$ cat config.mk
export PLATFORM = ihp-sg13g2
export DESIGN_NAME = seven_segment_reader
export DESIGN_NICKNAME = d
export VERILOG_FILES = /design/src/rtl/seven_segment_reader.sv
export SDC_FILE = /design/constraint.sdc
export NUM_CORES = 1
export LEC_CHECK = 0
export ABC_AREA = 1
export BUFFER_PORTS_ARGS = -buffer_cell sg13g2_buf_2
export CAP_MARGIN = 20
export CORE_MARGIN = 25
export CORE_UTILIZATION = 60
export DETAILED_ROUTE_END_ITERATION = 12
export PLACE_DENSITY = 0.87
export SLEW_MARGIN = 10
export SYNTH_ARGS = -nofsm -noshare
export SYNTH_HDL_FRONTEND = slang
export SYNTH_SLANG_ARGS = --single-unit
$ cat constraint.sdc
create_clock -name clk -period 2.5 [get_ports clk]
set_input_delay 0.125 -clock clk [delete_from_list [all_inputs] [get_ports clk]]
set_output_delay 0.125 -clock clk [all_outputs]
set_load 0.02 [all_outputs]
$ cat src/rtl/seven_segment_reader.sv
// Seven-segment bus reader: synchronizes a multiplexed active-high display bus,
// waits for a stable pattern and decodes it back into per-digit hex nibbles.

module seven_segment_reader_digit (
    input  logic       clk,
    input  logic       rst,
    input  logic       clr,
    input  logic       cap,
    input  logic       cap_err,
    input  logic [3:0] cap_nibble,
    output logic [3:0] digit,
    output logic       valid,
    output logic       err
);
    logic [3:0] digit_q, digit_d;
    logic       valid_q, valid_d;
    logic       err_q,   err_d;

    always_comb begin
        digit_d = digit_q;
        valid_d = clr ? 1'b0 : valid_q;
        err_d   = clr ? 1'b0 : err_q;
        // A capture on this digit overrides a simultaneous clear
        if (cap) begin
            if (cap_err) begin
                valid_d = 1'b0;
                err_d   = 1'b1;
            end else begin
                digit_d = cap_nibble;
                valid_d = 1'b1;
                err_d   = 1'b0;
            end
        end
    end

    always_ff @(posedge clk or posedge rst) begin
        if (rst) begin
            digit_q <= '0;
            valid_q <= 1'b0;
            err_q   <= 1'b0;
        end else begin
            digit_q <= digit_d;
            valid_q <= valid_d;
            err_q   <= err_d;
        end
    end

    assign digit = digit_q;
    assign valid = valid_q;
    assign err   = err_q;
endmodule

module seven_segment_reader #(
    parameter int NUM_DIGITS    = 4,
    parameter int STABLE_CYCLES = 4,
    localparam int IDX_W = (NUM_DIGITS > 1) ? $clog2(NUM_DIGITS) : 1
) (
    input  logic                    clk,
    input  logic                    rst,
    input  logic [6:0]              seg,
    input  logic [NUM_DIGITS-1:0]   dig_en,
    input  logic                    clr,
    output logic [4*NUM_DIGITS-1:0] digits,
    output logic [NUM_DIGITS-1:0]   digit_valid,
    output logic [NUM_DIGITS-1:0]   digit_err,
    output logic                    upd,
    output logic [IDX_W-1:0]        upd_idx,
    output logic [3:0]              upd_nibble,
    output logic                    upd_err
);
    localparam int CNT_W = $clog2(STABLE_CYCLES + 1);
    localparam int SW    = NUM_DIGITS + 7;
    localparam logic [CNT_W-1:0] CNT_MAX = CNT_W'(STABLE_CYCLES);

    typedef enum logic {ST_WAIT, ST_HOLD} state_t;

    // Returns {err, nibble}; err set for any pattern outside the hex table
    function automatic logic [4:0] seg_decode(input logic [6:0] p);
        case (p)
            7'h3F: seg_decode = 5'h00;
            7'h06: seg_decode = 5'h01;
            7'h5B: seg_decode = 5'h02;
            7'h4F: seg_decode = 5'h03;
            7'h66: seg_decode = 5'h04;
            7'h6D: seg_decode = 5'h05;
            7'h7D: seg_decode = 5'h06;
            7'h07: seg_decode = 5'h07;
            7'h7F: seg_decode = 5'h08;
            7'h6F: seg_decode = 5'h09;
            7'h77: seg_decode = 5'h0A;
            7'h7C: seg_decode = 5'h0B;
            7'h39: seg_decode = 5'h0C;
            7'h5E: seg_decode = 5'h0D;
            7'h79: seg_decode = 5'h0E;
            7'h71: seg_decode = 5'h0F;
            default: seg_decode = 5'h10;
        endcase
    endfunction

    logic [SW-1:0]         sync1_q, sync1_d;
    logic [SW-1:0]         s_q,     s_d;
    logic [CNT_W-1:0]      cnt_q,   cnt_d;
    state_t                state_q, state_d;
    logic                  upd_q,        upd_d;
    logic [IDX_W-1:0]      upd_idx_q,    upd_idx_d;
    logic [3:0]            upd_nibble_q, upd_nibble_d;
    logic                  upd_err_q,    upd_err_d;

    logic [NUM_DIGITS-1:0] s_dig;
    logic [6:0]            s_seg;
    logic                  s_change;
    logic                  one_hot;
    logic                  cap;
    logic [4:0]            dec;
    logic [IDX_W-1:0]      enc_idx;

    assign s_dig = s_q[SW-1:7];
    assign s_seg = s_q[6:0];
    assign dec   = seg_decode(s_seg);

    always_comb begin
        enc_idx = '0;
        for (int i = 0; i < NUM_DIGITS; i++) begin
            if (s_dig[i]) enc_idx = IDX_W'(i);
        end
    end

    always_comb begin
        sync1_d      = {dig_en, seg};
        s_d          = sync1_q;
        // S changes on this edge whenever the first stage disagrees with it
        s_change     = (sync1_q != s_q);
        one_hot      = (s_dig != '0) && ((s_dig & (s_dig - 1'b1)) == '0);
        if (s_change)
            cnt_d = '0;
        else if (cnt_q == CNT_MAX)
            cnt_d = cnt_q;
        else
            cnt_d = cnt_q + 1'b1;
        cap          = (state_q == ST_WAIT) && !s_change && (cnt_d == CNT_MAX) && one_hot;
        state_d      = state_q;
        case (state_q)
            ST_WAIT: if (cap)      state_d = ST_HOLD;
            ST_HOLD: if (s_change) state_d = ST_WAIT;
            default:               state_d = ST_WAIT;
        endcase
        upd_d        = cap;
        upd_idx_d    = upd_idx_q;
        upd_nibble_d = upd_nibble_q;
        upd_err_d    = upd_err_q;
        if (cap) begin
            upd_idx_d    = enc_idx;
            upd_err_d    = dec[4];
            upd_nibble_d = dec[4] ? 4'h0 : dec[3:0];
        end
    end

    always_ff @(posedge clk or posedge rst) begin
        if (rst) begin
            sync1_q      <= '0;
            s_q          <= '0;
            cnt_q        <= '0;
            state_q      <= ST_WAIT;
            upd_q        <= 1'b0;
            upd_idx_q    <= '0;
            upd_nibble_q <= '0;
            upd_err_q    <= 1'b0;
        end else begin
            sync1_q      <= sync1_d;
            s_q          <= s_d;
            cnt_q        <= cnt_d;
            state_q      <= state_d;
            upd_q        <= upd_d;
            upd_idx_q    <= upd_idx_d;
            upd_nibble_q <= upd_nibble_d;
            upd_err_q    <= upd_err_d;
        end
    end

    for (genvar g = 0; g < NUM_DIGITS; g++) begin : g_digit
        seven_segment_reader_digit u_digit (
            .clk        (clk),
            .rst        (rst),
            .clr        (clr),
            .cap        (cap & s_dig[g]),
            .cap_err    (dec[4]),
            .cap_nibble (dec[3:0]),
            .digit      (digits[4*g +: 4]),
            .valid      (digit_valid[g]),
            .err        (digit_err[g])
        );
    end

    assign upd        = upd_q;
    assign upd_idx    = upd_idx_q;
    assign upd_nibble = upd_nibble_q;
    assign upd_err    = upd_err_q;
endmodule

-- Yosys cells after proc, flatten, opt, wreduce, memory -nomap -nowiden
Index checks and enable logic that the tools add are counted.
- add/sub/neg operators: 2
- multiply operators: 0
- div/mod/pow operators: 0
- order comparisons: 0
- equality and inequality tests: 19
- shifts and indexed selects: 0
- muxes and demuxes: 21
- bitwise logic cells: 7
- reductions and logical operators: 15
- operator list (operator ; number):
    7-bit == test, second input constant ; 12
    5-bit one-hot mux with 16 select lines ; 1
    7-bit by 3-bit == test with 1-bit output, second input constant ; 2
    7-bit by 6-bit == test with 1-bit output, second input constant ; 2
    1-bit 2-to-1 mux ; 14
    11-bit inequality test ; 1
    2-bit AND reduction ; 4
    2-bit nonzero test ; 4
    3-bit == test, second input constant ; 2
    3-bit 2-to-1 mux ; 2
    1-bit AND ; 4
    4-bit AND ; 1
    1-bit logical AND ; 4
    4-bit logical NOT ; 1
    2-bit 2-to-1 mux ; 2
    4-bit 2-to-1 mux ; 1
    4-bit nonzero test ; 1
    4-bit by 1-bit subtractor with 4-bit output, second input constant ; 1
    3-bit by 1-bit adder with 3-bit output, second input constant ; 1
    1-bit inverter ; 2
    1-bit one-hot mux with 2 select lines ; 1
    1-bit logical NOT ; 1
- register bits after elaboration: 58
- latch bits: 0
- bits in writable memories: 0
- bits in read-only memories: 0
- bits of input ports: 14
- output and inout bits: 32
- memories kept: 0

-- Logic depth before layout (Yosys ltp)
Gate-level depths: netlist of the first run.
- depth in word-level cells: 8
- depth in mapped cells: 12
- mapped depth without buffers: 12

-- By module
From an unflattened synthesis of the first run, not the netlist that was laid out.
- cells, all modules: 284
- area, all modules: 4708.3 um^2
- by module, submodules not included (module ; times used ; cells an instance ; area each (um^2) ; sequential area each (um^2)):
    seven_segment_reader ; 1 ; 176 ; 2872.2 ; 1665.6
    seven_segment_reader_digit ; 4 ; 27 ; 459.0 ; 293.9

-- Worst setup path after synthesis of the first run
No wires, ideal clock.
- kind: reg2reg
- start: reg s_q[9]
- end: reg g_digit[0].u_digit.err_q
- arrival time: 1.113 ns
- setup slack: 1.268 ns
- cell stages (with the launch flop): 10
- path buffers: 2
- clock period less this slack: 1.232 ns
- cell sequence: dfrbpq_1 buf_8 xnor2_1 nand2_1 nor2_1 nand3_1 nor3_2 buf_8 nand3_1 nor2b_1
- word-level cells in the longest chain between the ends: 7
- elaborated cells on any way between the ends: 15
- classes of those cells: add/sub: 1; eq/ne: 2; mux: 2; bitwise: 2; reduce/logical: 8
- RTL lines (element ; RTL line ; text):
    from (decl) ; 101 ; logic [SW-1:0] s_q, s_d;
    from (signal assigned) ; 161 ; s_q <= '0;
    from (signal assigned) ; 170 ; s_q <= s_d;
    4-bit by 1-bit subtractor with 4-bit output or 11-bit inequality test (tied branches) ; 133, 132 ;
    4-bit AND, or another cell as far along ; 133 ; one_hot = (s_dig != '0) && ((s_dig & (s_dig - 1'b1)) == '0);
    4-bit logical NOT, or another cell as far along ; 133 ;
    1-bit logical AND, on equally long branches ; 133, 140 ;
    1-bit logical AND (*) ; 140 ; cap = (state_q == ST_WAIT) && !s_change && (cnt_d == CNT_MAX) && one_hot;
    1-bit AND (*) ; 185 ; .cap (cap & s_dig[g]),
    1-bit 2-to-1 mux or 2-bit nonzero test (tied branches) ; n/a ;
    to (signal assigned) ; 44 ; err_q <= err_d;
    to (decl) ; 17 ; logic err_q, err_d;
Every way passes the cells marked *; elsewhere a longest branch is shown, timed or not.
A chain may end at the register's enable or synchronous reset.

-- Worst setup path in the final report of the first run
- start: reg s_q[6]
- end: reg g_digit[3].u_digit.digit_q[2]
- word-level cells in the longest chain between the ends: 7
- elaborated cells on any way between the ends: 27
- classes of those cells: eq/ne: 18; mux: 2; bitwise: 2; reduce/logical: 5
- RTL lines (element ; RTL line ; text):
    11-bit inequality test ; 132 ; s_change = (sync1_q != s_q);
    3-bit 2-to-1 mux or 1-bit logical NOT (tied branches) ; 134, 140 ;
    3-bit == test or 1-bit logical AND (tied branches) ; 140 ;
    1-bit logical AND (2 in a row) ; 140 ;
    1-bit AND ; 185 ;
    2-bit AND reduction (no line) ; n/a ;
    to (signal assigned) ; 42 ; digit_q <= digit_d;
    to (decl) ; 15 ; logic [3:0] digit_q, digit_d;
Several ways; a longest one is shown, not always the timed one.

==> reports/results.txt, run 1 <==
Fill count - 359
Vias - 2013
CP Max Fanout - 8
CP startpoint kind - register
Cell Area, Placed - 0.00507 mm²
Vias per inst - 5.69
Data arrival time of the critical path - 1880 ps
# H-tree levels - 4
Required @ worst endpoint - 2710 ps
# Taps - 0
Status - complete, but fails checks
Nets - 364
Tmin final - 1680 ps
Crit. End Element - register
Yosys reg bits - 58
Boundary Pins - 46
Synth Instances - 273
Warnings, synthesis - 1
Finish-stage setup viols - 0
Setup ws final - 824 ps
Core area - 0.00768 mm²
CTS Hold Bufs - 11
Register Area - 0.00284 mm²
Area of the mapped netlist - 0.00474 mm²
First-pass DRT Iterations - 4
Postcts setup bufs - 0
Maxcap violations - 0
Max-fanout violation count - 1
Port Buffers - 45
Share of layout cells above drive strength 1 - 0.178
Worst min-delay path category - in2async
Number of distinct library cells after synthesis - 21
Seq/Total Area, Yosys - 0.600
Routed WL - 8140 µm
Peak supply drop - 3.76 mV
Post-route cell area - 0.00568 mm²
Maximum buffer depth of the clock tree - 2
GP Congestion - 0.517
Die width - 139 µm
DP Worst Slack - 852 ps
Vias in the first global route - 2089
Critical path type - reg2reg
Pin count of the biggest net entering global routing - 17
Overflow after GRT - 0
Metal2 usage - 0.162
Clock Latency Late Sink - 330 ps
Metal3 Use GR - 0.0948
Crit path largest cell delay - 260 ps
FMAX - 597 MHz
Drt wl/cell - 23.0 µm
CTS resizes - 0
GR Util Metal4 - 0
Post-route ant nets - 0
First-pass GRT wire length - 13400 µm
Cts bufs inserted - 17
Initial core utilization - 0.617
Max_slew headroom - 0.890
Placed wire-length estimate - 6330 µm
Row count - 23
Root buffer cell - buf_4
Clock Sinks - 58
Die footprint - 0.0193 mm²
Worst-path cell chain - xnor2_1 > nand2_1 > nor2_1 > nand3_1 > nor3_2 > buf_1 > inv_1 > nor2b_1 > nand2_1 > nand2_1
Leakage power - 161 nW
# DRC - 0
Worst Tran Pin Value - 276 ps
Multi-input gate area - 0.00161 mm²
Clock Skew - 3.15 ps
Crit-path slowest cell - dfrbpq_1
DR iter-0 viols - 115
Initial antenna violation count - 0
Setup TNS Final - 0 ps
Core Util, Final - 0.740
Final Max Slew Viols - 0
Synthesis-to-layout area growth - 19.8%
Post-Syn Area per Cell - 17.4 µm²
Failing checks - max-fanout violations
Cell mode on critical path - nand2_1
PwrDens - 368 mW/mm²
Diode count - 0
GRT Util Overall - 0.0623
Number of hold violations in the final report - 0
Post-Syn Nets - 287
CTS tree - done
Die H - 139 µm
Period utilization - 0.670
Clock slew at reported path FFs - 30 ps
Unrepaired setup endpoints after global routing - no
GRT Max-Usage Layer - Metal2
[placed cells by master (no fill, tap or decap)]
master and instances:
nand2_1 78, dfrbpq_1 58, buf_2 45, nor2_1 34, inv_1 21, buf_1 19, buf_8 16, nand3_1 13
xnor2_1 12, nand4_1 12, dlygate4sd3_1 11, nor2b_1 9, o21ai_1 6, a22oi_1 4, nor3_1 3, a21oi_1 3
mux2_1 3, xor2_1 2, a21o_1 1, a221oi_1 1, nor3_2 1, nand2b_1 1, buf_4 1
[cells in the mapped netlist]
master	n	area (µm²)
a21o_1	1	12.7
a21oi_1	3	27.2
a221oi_1	1	14.5
a22oi_1	4	43.4
buf_1	9	65.3
buf_2	3	27.2
buf_8	5	118
dfrbpq_1	58	2840
inv_1	15	81.6
mux2_1	3	54.4
nand2_1	78	566
nand2b_1	1	9.07
nand3_1	13	118
nand4_1	12	131
nor2_1	34	247
nor2b_1	9	81.6
nor3_1	3	27.2
nor3_2	1	16.3
o21ai_1	6	54.4
xnor2_1	12	174
xor2_1	2	29.0
[logic make-up (layout without fill, tap and decap cells)]
group	Yosys count	in the layout	share of synthesized area
AOI/OAI and AO/OA	15	15	0.0321
muxes	3	3	0.0115
DFF	58	58	0.600
buffers and inverters	32	113	0.0616
xor gates and xnor gates	14	14	0.0429
and+or+nand+nor	151	151	0.252
[layer usage]
layer   part of all wire  routed length (µm)  vias up
Metal4             0.014                 118        0
Metal3              0.43                3500       27
Metal1                 -                   -     1087
Metal5                 0                   0        -
Metal2              0.56                4520      899
[per-stage QoR]
stage	std cells	power (W)	hold WS, ps
after global routing	354	0.00216	29.2
after floorplan	273	0.00133	157
after global placement	320	0.00134	205
final	354	0.00209	35.4
after CTS	354	0.00210	28.3
after detailed placement	320	0.00134	209
[power breakdown]
group	internal (W)	total (W)	switching [W]
Clock	0.000488	0.000749	0.000261
Combinational	0.0000316	0.0000716	0.0000399
Sequential	0.00126	0.00127	0.00000977
[cell type report]
cell class	instances	area share
flip-flops and latches	58	0.500
clock inverters	6	0.00575
inverters	15	0.0144
clock buffers	17	0.0690
multi-input cells	183	0.283
repair buffers	75	0.128
[registers in the layout (all words and copies together), names as in the netlist]
register and count:
cnt_q 3, state_q 1, g_digit.u_digit.valid 4, g_digit.u_digit.digit 16, upd_err 1, s_d 11, s_q 11, upd_idx 2
upd 1, upd_nibble 4, g_digit.u_digit.err 4
[path summary, 6_finish.rpt]
check / from / to / slack, ps / cells past startpoint
worst max-delay path: s_q[6] / g_digit[3].u_digit.digit[2] / 820 / 10
worst min-delay path: rst / s_q[9] / 40 / 2
worst max register to register: s_q[6] / g_digit[3].u_digit.digit[2] / 820 / 10
worst min register to register: s_d[1] / s_q[1] / 220 / 0
max in group asynchronous: rst / upd / 1770 / 5
min in group clk: clr / g_digit[0].u_digit.valid / 110 / 4
[worst max-delay path, delay by kind of cell, from the launching register on]
family / cells / cell delay [ps]
xor+xnor: 1 / 130
buf+inv: 2 / 350
flops: 1 / 260
simple gates: 7 / 830
No activity file was read; power rests on OpenSTA's default activity.
==> run 2, diff against run 1 <==
--- a/config.mk
+++ b/config.mk
@@ -9,9 +9,9 @@
 export BUFFER_PORTS_ARGS = -buffer_cell sg13g2_buf_2
 export CAP_MARGIN = 20
 export CORE_MARGIN = 25
-export CORE_UTILIZATION = 60
+export CORE_UTILIZATION = 50
 export DETAILED_ROUTE_END_ITERATION = 12
-export PLACE_DENSITY = 0.87
+export PLACE_DENSITY = 0.77
 export SLEW_MARGIN = 10
 export SYNTH_ARGS = -nofsm -noshare
 export SYNTH_HDL_FRONTEND = slang
==> constraint.sdc (replaced) <==
create_clock -name clk -period 1.4 [get_ports clk]
set_input_delay 0.07 -clock clk [delete_from_list [all_inputs] [get_ports clk]]
set_output_delay 0.07 -clock clk [all_outputs]
set_load 0.02 [all_outputs]
==> reports/results.txt, run 2 (synthesized netlist as in run 1, its figures left out) <==
Internal power - 0.00319 W (+80%)
Synthesis-to-layout area growth - 26.8%
Diode count - 0 (unchanged)
CP endpoint - g_digit[2].u_digit.digit[2]
Metal4 wire length - 144 µm (+22%)
Drt wl/cell - 23.0 µm (about the same)
Core area - 0.00912 mm² (+19%)
Final Max Slew Viols - 0 (unchanged)
Maximum buffer depth of the clock tree - 2 (unchanged)
Worst reg2reg path depth - 11 (+1)
Unrepaired setup endpoints after global routing - yes
CP startpoint kind - register
# H-tree levels - 4 (unchanged)
WL Metal2 - 4740 µm (+4.8%)
Clk pwr share - 0.356 (-0.002)
CP Max Fanout - 6 (-2)
Nets - 389 (+6.9%)
# Taps - 0 (unchanged)
Root buffer cell - buf_4
Setup TNS Final - 0 ps (unchanged)
Finish-stage setup viols - 0 (unchanged)
Worst Tran Pin Value - 260 ps (-16.4 ps)
Clock Skew - 7.19 ps (+4.03 ps)
Number of hold violations in the final report - 0 (unchanged)
Share of layout cells above drive strength 1 - 0.272 (+0.0938)
Placed wire-length estimate - 6190 µm (-2.2%)
Initial core utilization - 0.520 (-0.0974)
First-pass DRT Iterations - 4 (unchanged)
Routed WL - 8720 µm (+7.1%)
Status - complete, but fails checks
Die footprint - 0.0217 mm² (+13%)
CTS tree - done
Boundary Pins - 46 (unchanged)
Die H - 147 µm (+6.1%)
Data arrival time of the critical path - 1570 ps (-310 ps)
Reg2reg start - s_q[0]
# DRC - 0 (unchanged)
Pin count of the biggest net entering global routing - 17 (unchanged)
Period utilization - 0.972 (+0.302)
Failing checks - max-fanout violations
GRT Util Overall - 0.0569 (-0.00542)
Fill count - 443 (+23%)
Net Sw Power - 0.000565 W (+82%)
Critical path type - reg2reg
Post-route ant nets - 0 (unchanged)
FF-to-FF setup slack - 40 ps (-780 ps)
Commonest non-fill, non-tap cell in the layout - nand2_1
Crit. End Element - register
Peak supply drop - 7.42 mV (+98%)
Vias - 2138 (+6.2%)
Maxcap violations - 0 (unchanged)
FF-to-FF End - g_digit[2].u_digit.digit[2]
Sw Ratio - 0.150 (+0.00172)
Final hold slack - 61.9 ps (+26.5 ps)
Max_slew headroom - 0.896 (+0.00654)
GP Congestion - 0.510 (-1.3%)
Total power - 0.00376 W (+80%)
FMAX - 735 MHz (+23%)
Combinational power share - 0.039 (+0.005)
Max-fanout violation count - 1 (unchanged)
Vias in the first global route - 2214 (+6.0%)
DR iter-0 viols - 111 (-3.5%)
DP Cell Count - 331 (+3.4%)
Most frequent cells in the layout - nand2_1, buf_2, dfrbpq_1
Initial antenna violation count - 0 (unchanged)
Largest register FFs - 16 (unchanged)
First-pass GRT wire length - 13600 µm (+1.2%)
Row count - 25 (+8.7%)
Required @ worst endpoint - 1610 ps (-1100 ps)
Tmin final - 1360 ps (-315 ps)
PwrDens - 626 mW/mm² (+70%)
Metal3 WL - 3810 µm (+8.8%)
Leakage power - 238 nW (+48%)
Clock slew at reported path FFs - 30 ps (about the same)
Worst min-delay path category - in2reg
Fin cells - 379 (+7.1%)
Flop pwr share - 0.605 (-0.003)
Cts bufs inserted - 17 (unchanged)
Crit path launch - s_q[0]
Vias per inst - 5.64 (-0.80%)
Overflow after GRT - 0 (unchanged)
Clock Latency Late Sink - 320 ps (about the same)
Port Buffers - 45 (unchanged)
Core Util, Final - 0.659 (-0.0805)
Die width - 147 µm (+6.1%)
Clock Sinks - 58 (unchanged)
==> run 2: cell count changes in the layout (fill, tap and decap cells not counted), sizes merged <==
| cell | before | now |
|---|---|---|
| buf | 81 | 106 |
==> run 2: final cells by class <==
type,count,area (µm²),share of cell area
Timing Repair Buffer,100,971,0.162
Multi-Input combinational cell,183,1670,0.278
Sequential cell,58,2860,0.476
Clock inverter,6,32.7,0.00543
Clock buffer,17,392,0.0652
Inverter,15,81.6,0.0136
==> run 2: repair_timing <==
item | 4_1_cts | 5_1_grt
hold endpoints to repair | 11 | 0
resized for setup | 1 | 31
setup buffers | 3 | 13
endpoints found under the setup margin | 12 | 30
pin swaps | 1 | 11
hold buffers | 11 | 0
==> run 2: worst min-delay path by stage <==
stage / from / end / slack (ps) / cells after the start
2_1_floorplan: seg[0] / s_d[0] / 100 / 0
3_3_place_gp: seg[6] / s_d[6] / 160 / 1
3_5_place_dp: seg[1] / s_d[1] / 160 / 1
4_1_cts: clr / g_digit[3].u_digit.valid / 50 / 4
5_1_grt: clr / g_digit[1].u_digit.valid / 70 / 4
6_report: clr / g_digit[3].u_digit.valid / 60 / 4
==> run 2: stage by stage <==
stage	instance area (µm²)	worst slack, ps
2_1_floorplan	4740	105
3_3_place_gp	5180	37.4
3_5_place_dp	5180	-21.9
4_1_cts	5820	22.3
5_1_grt	6010	-72.1
6_report	6010	39.1
==> run 2: power groups by stage <==
| stage | Clock, W | Sequential [W] | Combinational [W] |
|---|---|---|---|
| after floorplan | 0 | 0.00228 | 0.0000846 |
| after global placement | 0 | 0.00229 | 0.000113 |
| after detailed placement | 0 | 0.00229 | 0.000115 |
| after CTS | 0.00136 | 0.00227 | 0.000135 |
| after global routing | 0.00144 | 0.00228 | 0.000162 |
| final | 0.00134 | 0.00227 | 0.000145 |
==> run 2: routing by layer <==
metal | GRT usage | part of all wire | up-vias
Metal1 | - | - | 1130
Metal2 | 0.141 | 0.54 | 973
Metal3 | 0.0919 | 0.44 | 31
Metal4 | 0 | 0.017 | 4
Metal5 | 0 | 0.0031 | -
==> run 2: worst max-delay path: stages (launching register included) <==
cell and delay, ps:
dfrbpq_2 210, xnor2_1 100, nand2_1 70, nor2_2 80, nand3_1 110, nor3_2 160, buf_2 130, buf_1 70
nand3_1 100, buf_4 130, nand2_2 40, nand2_1 50
